===== config.mk =====
export PLATFORM = asap7
export DESIGN_NAME = m_ext_seq
export DESIGN_NICKNAME = d
export VERILOG_FILES = /design/src/rtl/m_ext_pkg.sv /design/src/rtl/m_ext_decode.sv /design/src/rtl/m_ext_seq.sv
export SDC_FILE = /design/constraint.sdc
export NUM_CORES = 1
export LEC_CHECK = 0
export ABC_AREA = 1
export ABC_CLOCK_PERIOD_IN_PS = 540
export BUFFER_PORTS_ARGS = -buffer_cell BUFx2_ASAP7_75t_R
export CAP_MARGIN = 20
export CORE_ASPECT_RATIO = 2
export CORE_MARGIN = 1.2
export CORE_UTILIZATION = 54
export CORNER = BC
export DETAILED_ROUTE_END_ITERATION = 10
export PLACE_DENSITY_LB_ADDON = 0.1
export SYNTH_ARGS = -nofsm -noshare
export SYNTH_HDL_FRONTEND = slang
export SYNTH_SLANG_ARGS = --single-unit

===== constraint.sdc =====
# times in ps, capacitances in fF
create_clock -name clk -period 540 [get_ports clk]
set_input_delay 27 -clock clk [delete_from_list [all_inputs] [get_ports clk]]
set_output_delay 27 -clock clk [all_outputs]
set_load 10 [all_outputs]

===== src/rtl/m_ext_pkg.sv =====
// Shared types and constants for the M-extension sequencing stage.
package m_ext_pkg;

  localparam logic [2:0] F3_MUL    = 3'b000;
  localparam logic [2:0] F3_MULH   = 3'b001;
  localparam logic [2:0] F3_MULHSU = 3'b010;
  localparam logic [2:0] F3_MULHU  = 3'b011;
  localparam logic [2:0] F3_DIV    = 3'b100;
  localparam logic [2:0] F3_DIVU   = 3'b101;
  localparam logic [2:0] F3_REM    = 3'b110;
  localparam logic [2:0] F3_REMU   = 3'b111;

  localparam logic [31:0] DIV0_Q = '1;
  localparam logic [31:0] OVF_Q  = 32'h8000_0000;

  typedef enum logic [1:0] {
    IDLE = 2'd0,
    EXEC = 2'd1,
    DONE = 2'd2
  } m_state_e;

  typedef struct packed {
    logic sign;
    logic mix;
    logic mult_or_div;
    logic sel_hi;
  } m_dec_t;

endpackage


===== src/rtl/m_ext_decode.sv =====
// funct3 decode into M-unit controls, plus detection of the divide-by-zero
// and signed-overflow cases whose results are fixed by the ISA.
module m_ext_decode
  import m_ext_pkg::*;
#(
  parameter int XLEN = 32
) (
  input  logic [2:0]      funct3,
  input  logic [XLEN-1:0] a,
  input  logic [XLEN-1:0] b,
  output m_dec_t          dec,
  output logic            special,
  output logic [XLEN-1:0] special_result
);

  logic div_zero;
  logic div_ovf;

  always_comb begin
    dec             = '0;
    dec.mult_or_div = funct3[2];
    case (funct3)
      F3_MUL:    begin dec.sign = 1'b0; dec.mix = 1'b0; dec.sel_hi = 1'b0; end
      F3_MULH:   begin dec.sign = 1'b1; dec.mix = 1'b0; dec.sel_hi = 1'b1; end
      F3_MULHSU: begin dec.sign = 1'b1; dec.mix = 1'b1; dec.sel_hi = 1'b1; end
      F3_MULHU:  begin dec.sign = 1'b0; dec.mix = 1'b0; dec.sel_hi = 1'b1; end
      F3_DIV:    begin dec.sign = 1'b1; dec.mix = 1'b0; dec.sel_hi = 1'b1; end
      F3_DIVU:   begin dec.sign = 1'b0; dec.mix = 1'b0; dec.sel_hi = 1'b1; end
      F3_REM:    begin dec.sign = 1'b1; dec.mix = 1'b0; dec.sel_hi = 1'b0; end
      default:   begin dec.sign = 1'b0; dec.mix = 1'b0; dec.sel_hi = 1'b0; end
    endcase
  end

  // Overflow only matters for the signed divide pair; the unsigned ops treat
  // the same bit patterns as ordinary operands.
  always_comb begin
    div_zero = funct3[2] && (b == '0);
    div_ovf  = ((funct3 == F3_DIV) || (funct3 == F3_REM)) && (a == OVF_Q) && (b == '1);
  end

  always_comb begin
    special        = 1'b0;
    special_result = '0;
    if (div_zero) begin
      special        = 1'b1;
      special_result = dec.sel_hi ? DIV0_Q : a;
    end else if (div_ovf) begin
      special        = 1'b1;
      special_result = dec.sel_hi ? OVF_Q : '0;
    end
  end

endmodule


===== src/rtl/m_ext_seq.sv =====
// Valid/ready sequencer around the combinational M unit: holds operands for
// a fixed window, captures the selected half and returns it with its tag.
//
//   state | meaning
//   IDLE  | waiting for a request, in_ready=1
//   EXEC  | operands held on m_*, counter running down to capture
//   DONE  | result valid, held until out_ready
module m_ext_seq
  import m_ext_pkg::*;
#(
  parameter int XLEN       = 32,
  parameter int MUL_CYCLES = 1,
  parameter int DIV_CYCLES = 4,
  parameter int TAG_W      = 5
) (
  input  logic             clk,
  input  logic             rst_n,
  input  logic             flush,
  input  logic             in_valid,
  output logic             in_ready,
  input  logic [2:0]       in_funct3,
  input  logic [XLEN-1:0]  in_a,
  input  logic [XLEN-1:0]  in_b,
  input  logic [TAG_W-1:0] in_tag,
  output logic [XLEN-1:0]  m_a,
  output logic [XLEN-1:0]  m_b,
  output logic             m_sign,
  output logic             m_mix,
  output logic             m_mult_or_div,
  input  logic [XLEN-1:0]  m_uh,
  input  logic [XLEN-1:0]  m_lh,
  output logic             out_valid,
  input  logic             out_ready,
  output logic [XLEN-1:0]  out_result,
  output logic [TAG_W-1:0] out_tag
);

  localparam int MAX_CYC = (MUL_CYCLES > DIV_CYCLES) ? MUL_CYCLES : DIV_CYCLES;
  localparam int CNT_W   = $clog2(MAX_CYC) + 1;
  localparam logic [CNT_W-1:0] MUL_LOAD = CNT_W'(MUL_CYCLES - 1);
  localparam logic [CNT_W-1:0] DIV_LOAD = CNT_W'(DIV_CYCLES - 1);

  m_state_e          state_q;
  logic [CNT_W-1:0]  cnt_q;
  logic [XLEN-1:0]   a_q;
  logic [XLEN-1:0]   b_q;
  logic [XLEN-1:0]   result_q;
  logic [TAG_W-1:0]  tag_q;
  m_dec_t            dec_q;

  m_dec_t            dec;
  logic              special;
  logic [XLEN-1:0]   special_result;
  logic              accept;

  m_ext_decode #(.XLEN(XLEN)) u_decode (
    .funct3         (in_funct3),
    .a              (in_a),
    .b              (in_b),
    .dec            (dec),
    .special        (special),
    .special_result (special_result)
  );

  assign in_ready = (state_q == IDLE);
  assign accept   = in_valid && in_ready;

  always_ff @(posedge clk or negedge rst_n) begin
    if (!rst_n) begin
      state_q  <= IDLE;
      cnt_q    <= '0;
      a_q      <= '0;
      b_q      <= '0;
      dec_q    <= '0;
      tag_q    <= '0;
      result_q <= '0;
    end else if (flush) begin
      state_q <= IDLE;
      cnt_q   <= '0;
    end else begin
      case (state_q)
        IDLE: begin
          if (accept) begin
            a_q   <= in_a;
            b_q   <= in_b;
            dec_q <= dec;
            tag_q <= in_tag;
            // Fixed-result cases skip the M unit entirely.
            if (special) begin
              result_q <= special_result;
              state_q  <= DONE;
            end else begin
              cnt_q   <= dec.mult_or_div ? DIV_LOAD : MUL_LOAD;
              state_q <= EXEC;
            end
          end
        end
        EXEC: begin
          if (cnt_q == '0) begin
            result_q <= dec_q.sel_hi ? m_uh : m_lh;
            state_q  <= DONE;
          end else begin
            cnt_q <= cnt_q - CNT_W'(1);
          end
        end
        DONE: begin
          if (out_ready) state_q <= IDLE;
        end
        default: state_q <= IDLE;
      endcase
    end
  end

  assign m_a           = a_q;
  assign m_b           = b_q;
  assign m_sign        = dec_q.sign;
  assign m_mix         = dec_q.mix;
  assign m_mult_or_div = dec_q.mult_or_div;
  assign out_valid     = (state_q == DONE);
  assign out_result    = result_q;
  assign out_tag       = tag_q;

endmodule


==> results of run 1 <==
-- per-layer routing --
| metal | vias up | part of all wire | track usage | wire length [um] |
|---|---|---|---|---|
| M6 | 0 | 0 | 0 | 0 |
| M3 | 562 | 0.55 | 0.277 | 1470 |
| M5 | 0 | 0.057 | 0.0474 | 154 |
| M4 | 141 | 0.091 | 0.0359 | 245 |
| M1 | 3312 | - | - | - |
| M2 | 4532 | 0.30 | 0.226 | 814 |
| M7 | - | 0 | 0 | 0 |
-- layout by cell type (no fill, tap or decap) --
| cell | count |
|---|---|
| AO32x1 | 1 |
| AO21x1 | 88 |
| AND4x1 | 6 |
| AND3x4 | 1 |
| DFFASRHQNx1 | 110 |
| AND2x2 | 10 |
| BUFx8 | 2 |
| BUFx3 | 7 |
| XOR2x2 | 2 |
| NAND3x1 | 8 |
| OA211x2 | 1 |
| NAND2x2 | 20 |
| INVx1 | 132 |
| NOR3x1 | 3 |
| NAND3x2 | 1 |
| NAND2x1 | 59 |
| AO22x1 | 1 |
| OAI21x1 | 88 |
| NOR2x1 | 141 |
| BUFx6f | 3 |
| AOI21x1 | 4 |
| AND3x1 | 13 |
| OR2x2 | 1 |
| INVx2 | 2 |
| OAI22x1 | 1 |
| TIEHIx1 | 110 |
| OA21x2 | 67 |
| BUFx4 | 9 |
| INVx4 | 2 |
| INVx3 | 3 |
| BUFx2 | 359 |
-- through the flow --
step           instances  hold WS (ps)  setup slack [ps]  utilization
2_1_floorplan        913          10.1               335            -
3_3_place_gp        1268          37.3               204        0.685
3_5_place_dp        1268          37.9               202        0.685
4_1_cts             1393        0.0317               242        0.737
5_1_grt             1397       0.00493               232        0.739
6_report            1397         0.242               239        0.739
-- worst max-delay path, stage by stage (launching register included) --
cell         delay (ps)
DFFASRHQNx1          54
INVx1                21
NOR2x1               16
BUFx3                42
INVx1                54
BUFx3                41
OAI21x1              15
OA21x2               23
OAI21x1               9
-- power breakdown --
group          switching, mW  leakage, nW  internal (mW)
Clock                  0.106         1.27         0.0622
Combinational          0.516         53.4          0.247
Sequential            0.0491         12.2          0.358
-- final cells by class --
cell class              count  share of cell area
clock buffers              11             0.00927
inverters                 134              0.0430
tie cells                 110              0.0351
well taps                 142              0.0302
clock inverters             5             0.00288
flip-flops and latches    110               0.305
multi-input cells         516               0.376
repair buffers            369               0.199
-- cell families (layout without fill, tap and decap cells) --
kind of cell	count (synthesis)	after routing	share of synthesized area
simple gates	263	263	0.246
flops	110	110	0.406
buf+inv	177	519	0.0946
compound gates	251	251	0.251
other cells	1	110	0.000425
xor+xnor	2	2	0.00312
-- repair_timing --
| action | 4_1_cts | 5_1_grt |
|---|---|---|
| endpoints found under the setup margin | 0 | 0 |
| hold buffers | 109 | 4 |
| setup buffers | 0 | 0 |
| endpoints found under the hold margin | 99 | 4 |
-- sequential cells by signal, summed over array words and instances (netlist names) --
| signal | count |
|---|---|
| m_a | 32 |
| m_b | 32 |
| out_result | 32 |
| out_tag | 5 |
| cnt_q | 3 |
| state_q | 2 |
| dec_q | 1 |
| m_mix | 1 |
| m_mult_or_div | 1 |
| m_sign | 1 |
-- worst paths after layout --
path	startpoint	to	cells after the start
max in group asynchronous	rst_n	m_a[8]	2
min in group clk	in_b[31]	m_b[31]	3
min reg2reg	cnt_q[2]	cnt_q[2]	1
min	rst_n	out_result[23]	1
max	state_q[1]	out_result[5]	8
max reg2reg	state_q[1]	out_result[5]	8
==> impl_results.md, run 1 <==
- Result of the run: finished, final reports clean
- Via count of the first global-routing pass: about 8200
- DR vias/cell: just over 6
- Ports: between 200 and 250
- Fraction of post-synthesis cell area in the top cell type by area: 0.406
- Share of layout cells above drive strength 1: 0.390
- Worst setup path class: reg2reg
- Worst Setup Start Kind: register
- Pleak: roughly 67 nW
- Post-route total power: ~1.3 mW
- Cell accounting for the most synthesized area: DFFASRHQNx1
- Routed via count: between 8000 and 9000
- Avg Inst Size Synth: around 0.13 sq um
- Final critical-path share of the clock period: 0.558
- Post-Route Setup TNS: 0 ps
- Source-to-sink clock delay at the later pin of the worst-skew pair: ~53 ps
- Max-Slew Margin vs Limit: 0.131
- Worst EP arrival: around 340 ps
- Setup slack of the worst register-to-register path: roughly 240 ps
- Footprint of the multi-input gates: approximately 51 sq um
- Fraction of registers with async set/reset: 1.00
- Worst Max-Slew Pin Slew: ~280 ps
- Buffer cell driving the clock tree root: BUFx4
- Number of resized instances in the post-cts repair step: 0
- Area of all placed cells without fillers: roughly 140 sq um
- Die outline area: around 270 sq um
- Crit path capture type: register
- Final WL: 2690 um
- Y dimension of the die: about 22 um
- Top post-synthesis cells by count: NOR2x1 (141), INVx1 (132), DFFASRHQNx1 (110)
- Clock sink count: 110
- Synthesis warning total: 1
- Sequential cell area in the final layout: between 40 and 50 sq um
- Clock period minus final worst setup slack: approximately 300 ps
- Post-DP HPWL: roughly 2100 um
- Leading post-synthesis cells by cell area: DFFASRHQNx1 (41%), NOR2x1 (12%), OAI21x1 (10%)
- Power density relative to cell area: ~9800 nW/um^2
- Sequential element share of the synthesized area: 0.406
- Max-capacitance violation count: 0
- Antenna cell count: 0
- Width of the die: ~12 um
- Gpl congestion: 0.587
- Placed Instance Area: between 100 and 150 sq um
- Total DRC errors in the routed layout: 0
- TritonCTS clock tree: built
- First-pass detailed-route iteration total: 4
- Maximum frequency from static timing analysis: 3.32 GHz
- Number of design-rule violations left by the first detailed-router iteration: about 110
- Post-route antenna net violation count: 0
- Final Net Count: roughly 1400
- Total global routing track utilization: 0.121
- Max Fanout on Critical Path: 46
- Starting Density: 0.555
- Commonest register cell after synthesis: DFFASRHQNx1
- First-pass GRT wire length: 4150 um
- Post-CTS clock slew at the launch and capture registers of the worst setup and hold paths: ~24 ps
- Level count of the clock H-tree: 3
- Count of port buffers added during placement: ~250
- Total of endpoints with negative setup slack in the final report: 0
- Placeable Area: 185 sq um
- Total overflow reported by the global router: 0
- Unrepaired setup endpoints after global routing: no
- Most frequently used cell type in the post-synthesis netlist: NOR2x1
- Required time of the critical path: about 580 ps
- Synthesized area: ~100 sq um
- P&R area growth vs syn: 33.1%
- Worst vdd ir: 3.75 mV
- FP Rows: between 70 and 80
- Number of max-slew violations in the final report: 0
- Pin count of the biggest net entering global routing: 108
- Synthesized netlist cell count: 804
- Number of storage elements in the synthesis netlist: 110
- Routed wirelength normalized by instance count: ~1.9 um
- Clock Tree Buf Depth: 2
- Number of unique standard cell types used by synthesis: 27
- Fill cells: around 1100
- Post-Route Skew: roughly 4.3 ps
- Number of hold violations in the final report: 0
- CTS Buf Count: 9
- Class of the tightest hold or removal check: in2async
(Power assumes the default switching activity.)
==> run 2: changes to the inputs <==
--- a/config.mk
+++ b/config.mk
@@ -5,13 +5,13 @@
 export SDC_FILE = /design/constraint.sdc
 export NUM_CORES = 1
 export LEC_CHECK = 0
-export ABC_AREA = 1
-export ABC_CLOCK_PERIOD_IN_PS = 540
+export ABC_AREA = 0
+export ABC_CLOCK_PERIOD_IN_PS = 255
 export BUFFER_PORTS_ARGS = -buffer_cell BUFx2_ASAP7_75t_R
 export CAP_MARGIN = 20
 export CORE_ASPECT_RATIO = 2
 export CORE_MARGIN = 1.2
-export CORE_UTILIZATION = 54
+export CORE_UTILIZATION = 47
 export CORNER = BC
 export DETAILED_ROUTE_END_ITERATION = 10
 export PLACE_DENSITY_LB_ADDON = 0.1
==> constraint.sdc (replaced) <==
# times in ps, capacitances in fF
create_clock -name clk -period 255 [get_ports clk]
set_input_delay 12.75 -clock clk [delete_from_list [all_inputs] [get_ports clk]]
set_output_delay 12.75 -clock clk [all_outputs]
set_load 10 [all_outputs]
==> impl_results.md, run 2 <==
- Final critical-path share of the clock period: 0.887 (was 0.558)
- Max-capacitance violation count: 0 (unchanged)
- Clock period minus final worst setup slack: 226 ps (was 301 ps)
- First-pass GRT wire length: 4250 um (was 4150 um)
- Maximum frequency from static timing analysis: 4.42 GHz (was 3.32 GHz)
- Class of the tightest hold or removal check: in2reg (was in2async)
- Commonest register cell after synthesis: DFFASRHQNx1 (unchanged)
- Final Net Count: 1381 (was 1391)
- Buffer cell driving the clock tree root: BUFx4 (unchanged)
- Post-Route Skew: 5.28 ps (was 4.34 ps)
- Number of max-slew violations in the final report: 0 (unchanged)
- Last element of the critical path: out_result[25] (was out_result[5])
- Total DRC errors in the routed layout: 0 (unchanged)
- Avg Inst Size Synth: 0.130 sq um (was 0.128 sq um)
- Worst Setup Start Kind: register (unchanged)
- Internal Dissipation: 1.53 mW (was 667 uW)
- Startpoint of the worst register-to-register path: cnt_q[0] (was state_q[1])
- Ports: 247 (unchanged)
- Pin count of the biggest net entering global routing: 109 (was 108)
- Clock Tree Buf Depth: 2 (unchanged)
- Setup slack after placement: 4.88 ps (was 202 ps)
- CTS Buf Count: 9 (unchanged)
- Source-to-sink clock delay at the later pin of the worst-skew pair: 53 ps (about the same)
- Most common cell after layout, fill and taps aside: BUFx2 (unchanged)
- Number of storage elements in the synthesis netlist: 110 (unchanged)
- TritonCTS clock tree: built (unchanged)
- Sequential element share of the synthesized area: 0.454 (was 0.406)
- Placeable Area: 191 sq um (was 185 sq um)
- Startpoint of the most critical setup path: cnt_q[0] (was state_q[1])
- Synthesized area: 91.9 sq um (was 103 sq um)
- Setup slack of the worst register-to-register path: 29 ps (was 239 ps)
- P&R area growth vs syn: 44.3% (was 33.1%)
- Top post-synthesis cells by count: AO21x1 (137), INVx1 (122), AND2x2 (111) (was NOR2x1 (141), INVx1 (132), DFFASRHQNx1 (110))
- Level count of the clock H-tree: 3 (unchanged)
- Post-route total power: 2.90 mW (was 1.34 mW)
- Worst EP arrival: 265 ps (was 339 ps)
- DR vias/cell: 6.25 (was 6.12)
- Total overflow reported by the global router: 0 (unchanged)
- Required time of the critical path: 294 ps (was 578 ps)
- Fraction of post-synthesis cell area in the top cell type by area: 0.454 (was 0.406)
- Post-Route Setup TNS: 0 ps (unchanged)
- Share of the core filled with cells in the final layout: 0.694 (was 0.739)
- Worst Max-Slew Pin Slew: 209 ps (was 278 ps)
- Worst reg2reg path endpoint: out_result[25] (was out_result[5])
- Antenna cell count: 0 (unchanged)
- Net switching component of the power: 1.37 mW (was 671 uW)
- Max-Slew Margin vs Limit: 0.348 (was 0.131)
- Post-route antenna net violation count: 0 (unchanged)
- Routed via count: 8688 (was 8547)
- Switching part of the total power: 0.472 (was 0.501)
- Pleak: 68.9 nW (was 66.9 nW)
- Relative contribution of sequential cells to total power: 0.318 (was 0.304)
- Number of unique standard cell types used by synthesis: 29 (was 27)
- Cell accounting for the most synthesized area: DFFASRHQNx1 (unchanged)
- Routed wirelength normalized by instance count: 2.04 um (was 1.92 um)
- Setup ws final: 28.7 ps (was 239 ps)
- Power density relative to cell area: 21900 nW/um^2 (was 9770 nW/um^2)
- Final WL: 2830 um (was 2690 um)
- Share of layout cells above drive strength 1: 0.523 (was 0.390)
- Synthesis warning total: 1 (unchanged)
- Fraction of registers with async set/reset: 1.00 (unchanged)
- Total global routing track utilization: 0.124 (was 0.121)
- Portion of total power attributed to the clock network: 0.132 (was 0.126)
- FP Rows: 72 (was 71)
- Unrepaired setup endpoints after global routing: no (unchanged)
- Max Fanout on Critical Path: 30 (was 46)
- Combinational share of power: 0.551 (was 0.570)
- Gpl congestion: 0.568 (was 0.587)
- Area of all placed cells without fillers: 133 sq um (was 137 sq um)
- Crit path capture type: register (unchanged)
- Clock sink count: 110 (unchanged)
- Sequential cell area in the final layout: 41.7 sq um (unchanged)
- Post-DP HPWL: 2080 um (was 2100 um)
- Starting Density: 0.481 (was 0.555)
- Logic depth of the worst register-to-register path: 7 (was 8)
- Count of port buffers added during placement: 246 (unchanged)
- Post-CTS clock slew at the launch and capture registers of the worst setup and hold paths: 25 ps (was 24 ps)
- Via count of the first global-routing pass: 8229 (was 8159)
- Worst setup path class: reg2reg (unchanged)
- Die outline area: 272 sq um (was 266 sq um)
- Synthesized netlist cell count: 709 (was 804)
- Worst vdd ir: 7.80 mV (was 3.75 mV)
- First-pass detailed-route iteration total: 4 (unchanged)
- Most frequently used cell type in the post-synthesis netlist: AO21x1 (was NOR2x1)
- Leading post-synthesis cells by cell area: DFFASRHQNx1 (45%), AO21x1 (13%), AND2x2 (11%) (was DFFASRHQNx1 (41%), NOR2x1 (12%), OAI21x1 (10%))
- Number of hold violations in the final report: 0 (unchanged)
- Footprint of the multi-input gates: 41.1 sq um (was 51.5 sq um)
- Fill cells: 1024 (was 1052)
- Placed Instance Area: 118 sq um (was 127 sq um)
- Total of endpoints with negative setup slack in the final report: 0 (unchanged)
- Y dimension of the die: 22.2 um (was 21.9 um)
- Number of design-rule violations left by the first detailed-router iteration: 187 (was 113)
- Most used cells in the layout excluding fill and tap cells: BUFx2 (425), AO21x1 (137), INVx1 (122) (was BUFx2 (359), NOR2x1 (141), INVx1 (132))
- Width of the die: 12.3 um (was 12.2 um)
- Result of the run: finished, final reports clean (unchanged)
run 2: cell count changes after synthesis, moves of 10 or more:
cell	before	now
OAI21x1	88	4
OA21x2	67	33
AND2x2	10	111
AO21x1	88	137
AND3x1	14	2
NAND2x1	59	39
OA211x2	1	32
NAND2x2	20	0
NOR2x1	141	9
INVx1	132	122
OR4x1	0	23
run 2: per-stage QoR:
stage               cells  hold slack (ps)
CTS                  1381            0.148
global route         1389           0.0492
global placement     1194             8.42
detailed placement   1194             8.67
finish               1389             1.18
floorplan             818            -4.15
run 2: cell type report:
cell class,count,share of cell area
Timing Repair Buffer,452,0.254
Clock inverter,4,0.00253
Tie cell,110,0.0363
Multi-Input combinational cell,435,0.310
Clock buffer,12,0.0113
Inverter,122,0.0402
Tap cell,144,0.0317
Sequential cell,110,0.314
run 2: worst min-delay path by stage:
stage / start / to / slack [ps] / cells past startpoint
global route: in_a[20] / m_a[20] / 0.05 / 4
finish: m_uh[1] / out_result[1] / 1 / 4
global placement: rst_n / m_b[13] / 8 / 1
CTS: in_a[13] / m_a[13] / 0.1 / 4
floorplan: rst_n / cnt_q[0] / -4 / 0
detailed placement: rst_n / m_b[13] / 9 / 1
run 2: cell families after synthesis:
| family | after synthesis | synth area share |
|---|---|---|
| other | 1 | 0.000476 |
| AOI/OAI and AO/OA | 216 | 0.227 |
| DFF | 110 | 0.454 |
| xor gates and xnor gates | 1 | 0.00174 |
| and+or+nand+nor | 218 | 0.218 |
| buffers and inverters | 163 | 0.0996 |
run 2: what timing repair did:
item / 4_1_cts / 5_1_grt
hold endpoints to repair: 160 / 8
endpoints found under the setup margin: 0 / 0
hold buffers: 171 / 8
setup buffers: 0 / 0
resized for setup: 0 / 0
run 2: routing by layer:
layer | part of all wire | routed length [um] | up-vias | track usage
M2 | 0.32 | 892 | 4576 | 0.242
M4 | 0.11 | 316 | 128 | 0.0434
M6 | 0 | 0 | 0 | 0
M1 | - | - | 3286 | -
M5 | 0.052 | 148 | 0 | 0.0453
M3 | 0.52 | 1470 | 698 | 0.271
M7 | 0 | 0 | - | 0
run 2: power groups by stage:
stage               Sequential, mW  Clock (mW)  Combinational (mW)
floorplan                    0.925           0                1.19
global placement             0.939           0                1.53
detailed placement           0.939           0                1.53
CTS                          0.921       0.383                1.60
global route                 0.932       0.403                1.65
finish                       0.922       0.382                1.60
run 2: critical path: stages, from the launching register on:
cell         delay (ps)
DFFASRHQNx1          56
AND2x2               20
AOI21x1              11
OR4x1                34
AO21x2               26
BUFx6f               23
NAND2x1              14
OA21x2               17
==> run 3: changes to the inputs <==
--- a/config.mk
+++ b/config.mk
@@ -8,13 +8,14 @@
 export ABC_AREA = 0
 export ABC_CLOCK_PERIOD_IN_PS = 255
 export BUFFER_PORTS_ARGS = -buffer_cell BUFx2_ASAP7_75t_R
-export CAP_MARGIN = 20
+export CAP_MARGIN = 0
 export CORE_ASPECT_RATIO = 2
 export CORE_MARGIN = 1.2
 export CORE_UTILIZATION = 47
 export CORNER = BC
 export DETAILED_ROUTE_END_ITERATION = 10
 export PLACE_DENSITY_LB_ADDON = 0.1
+export RECOVER_POWER = 25
 export SYNTH_ARGS = -nofsm -noshare
 export SYNTH_HDL_FRONTEND = slang
 export SYNTH_SLANG_ARGS = --single-unit
==> impl_results.md, run 3 (synthesis results as in run 2) <==
- Number of resized instances in the post-cts repair step: 0 (unchanged)
- Worst Setup Start Kind: register (unchanged)
- Placeable Area: 191 sq um (unchanged)
- Startpoint of the most critical setup path: state_q[0] (was cnt_q[0])
- Pin count of the biggest net entering global routing: 109 (unchanged)
- Internal Dissipation: 1.53 mW (about the same)
- Crit path cell chain: INVx1, BUFx3, NOR2x1, OR4x1, AO21x2, BUFx6f, BUFx3, AOI22x1 (was AND2x2, AOI21x1, OR4x1, AO21x2, BUFx6f, NAND2x1, OA21x2)
- Via count of the first global-routing pass: 8229 (unchanged)
- Final WL: 2840 um (was 2830 um)
- Post-CTS clock slew at the launch and capture registers of the worst setup and hold paths: 24 ps (was 25 ps)
- Post-route antenna net violation count: 0 (unchanged)
- Clock Tree Buf Depth: 2 (unchanged)
- Critical path's slowest cell: DFFASRHQNx1 (unchanged)
- Buffers inserted during post-CTS setup optimization: 0 (unchanged)
- Crit path top cell by count: BUFx3
- Total overflow reported by the global router: 0 (unchanged)
- Starting Density: 0.481 (unchanged)
- FP Rows: 72 (unchanged)
- Number of hold violations in the final report: 0 (unchanged)
- First-pass GRT wire length: 4250 um (unchanged)
- Crit path buffers/inverters: 4 (was 1)
- Post-DP HPWL: 2080 um (unchanged)
- CTS Buf Count: 9 (unchanged)
- Width of the die: 12.3 um (unchanged)
- WP depth: 8 (was 7)
- Worst vdd ir: 7.81 mV (was 7.80 mV)
- Class of the tightest hold or removal check: in2reg (unchanged)
- Level count of the clock H-tree: 3 (unchanged)
- Result of the run: complete, but fails checks (was finished, final reports clean)
- Clock sink count: 110 (unchanged)
- Post-Route Skew: 4.79 ps (was 5.28 ps)
- Delay-heaviest family, CP: buffers and inverters (was simple AND/OR/NAND/NOR gates)
- Logic depth of the worst register-to-register path: 8 (was 7)
- Die outline area: 272 sq um (unchanged)
- Portion of total power attributed to the clock network: 0.132 (about the same)
- Unrepaired setup endpoints after global routing: no (unchanged)
- Longest individual stage delay on the worst path: 48 ps (was 56 ps)
- Max-Slew Margin vs Limit: -0.310 (was 0.348)
- Number of max-slew violations in the final report: 109 (was 0)
- Total of endpoints with negative setup slack in the final report: 0 (unchanged)
- Last element of the critical path: out_result[31] (was out_result[25])
- Sequential cell area in the final layout: 41.7 sq um (unchanged)
- Y dimension of the die: 22.2 um (unchanged)
- Startpoint of the worst register-to-register path: state_q[0] (was cnt_q[0])
- Max-capacitance violation count: 1 (was 0)
- Final Net Count: 1381 (unchanged)
- Buffer cell driving the clock tree root: BUFx4 (unchanged)
- Routed via count: 8703 (was 8688)
- Source-to-sink clock delay at the later pin of the worst-skew pair: 53 ps (about the same)
- Setup slack of the worst register-to-register path: 27 ps (was 29 ps)
- Max Fanout on Critical Path: 30 (unchanged)
- Total DRC errors in the routed layout: 0 (unchanged)
- Fill cells: 1024 (unchanged)
- Gpl congestion: 0.568 (unchanged)
- Post-Route Setup TNS: 0 ps (unchanged)
- Worst EP arrival: 265 ps (about the same)
- Required time of the critical path: 293 ps (was 294 ps)
- Switching part of the total power: 0.472 (about the same)
- Routed wirelength normalized by instance count: 2.04 um (about the same)
- Clock period minus final worst setup slack: 228 ps (was 226 ps)
- Antenna cell count: 0 (unchanged)
- Footprint of the multi-input gates: 41.1 sq um (unchanged)
- P&R area growth vs syn: 44.3% (about the same)
- Share of the core filled with cells in the final layout: 0.694 (about the same)
- Relative contribution of sequential cells to total power: 0.318 (about the same)
- First-pass detailed-route iteration total: 4 (unchanged)
- Power density relative to cell area: 21900 nW/um^2 (about the same)
- Most common cell after layout, fill and taps aside: BUFx2 (unchanged)
- Failing checks: max-capacitance violations, max-slew violations
- Crit path capture type: register (unchanged)
- TritonCTS clock tree: built (unchanged)
- Count of non-filler cells in the finished layout: 1389 (unchanged)
- Worst reg2reg path endpoint: out_result[31] (was out_result[25])
- Worst Max-Slew Pin Slew: 419 ps (was 209 ps)
- Number of design-rule violations left by the first detailed-router iteration: 176 (was 187)
- Net switching component of the power: 1.37 mW (about the same)
- Maximum frequency from static timing analysis: 4.39 GHz (was 4.42 GHz)
- Hold-fix buffer count after cts: 171 (unchanged)
- Ports: 247 (unchanged)
- Number of instances in the placed design: 1194 (unchanged)
- Combinational share of power: 0.550 (was 0.551)
- DR vias/cell: 6.27 (was 6.25)
- Final critical-path share of the clock period: 0.892 (was 0.887)
- Total global routing track utilization: 0.124 (unchanged)
- Share of layout cells above drive strength 1: 0.523 (unchanged)
- Worst setup path class: reg2reg (unchanged)
- Pleak: 68.8 nW (was 68.9 nW)
- Count of port buffers added during placement: 246 (unchanged)
- Most used cells in the layout excluding fill and tap cells: BUFx2 (426), AO21x1 (137), INVx1 (122) (was BUFx2 (425), AO21x1 (137), INVx1 (122))
==> run 3: worst min path at each step <==
stage,from,endpoint,slack [ps],depth (start not counted)
final,m_uh[1],out_result[1],1,4
after global routing,in_a[20],m_a[20],0.05,4
after floorplan,rst_n,cnt_q[0],-4,0
after detailed placement,rst_n,m_b[13],9,1
after CTS,in_a[13],m_a[13],0.1,4
after global placement,rst_n,m_b[13],8,1
==> run 3: area by class of cell <==
cell class,instances,area share
Sequential cell,110,0.314
Tap cell,144,0.0317
Multi-Input combinational cell,435,0.310
Clock buffer,12,0.0113
Tie cell,110,0.0363
Timing Repair Buffer,452,0.254
Clock inverter,4,0.00253
Inverter,122,0.0402
==> run 3: power groups by stage <==
stage          logic (mW)  clock network (mW)  registers (mW)
5_1_grt              1.65               0.403           0.934
3_5_place_dp         1.53                   0           0.939
6_report             1.60               0.383           0.925
4_1_cts              1.60               0.383           0.921
3_3_place_gp         1.53                   0           0.939
2_1_floorplan        1.19                   0           0.925
==> run 3: worst min-delay path, cell delays in order <==
cell	delay (ps)
BUFx2	10
AO21x1	13
AO21x1	15
OA21x2	17
==> run 3: per-layer routing <==
metal / vias up / GRT usage / wire length (um)
M6: 0 / 0 / 0
M3: 658 / 0.271 / 1490
M5: 2 / 0.0453 / 150
M7: - / 0 / 0
M1: 3286 / - / -
M4: 134 / 0.0434 / 302
M2: 4623 / 0.242 / 896
==> run 3: metrics by stage <==
stage               instance area [sq um]  setup WS, ps  total power [mW]  hold WS [ps]
global route                          133          22.4              2.98        0.0492
finish                                133          27.4              2.90          1.41
CTS                                   132          32.6              2.90         0.148
detailed placement                    118          4.88              2.47          8.67
global placement                      118          6.03              2.47          8.42
floorplan                            96.7          30.9              2.12         -4.15
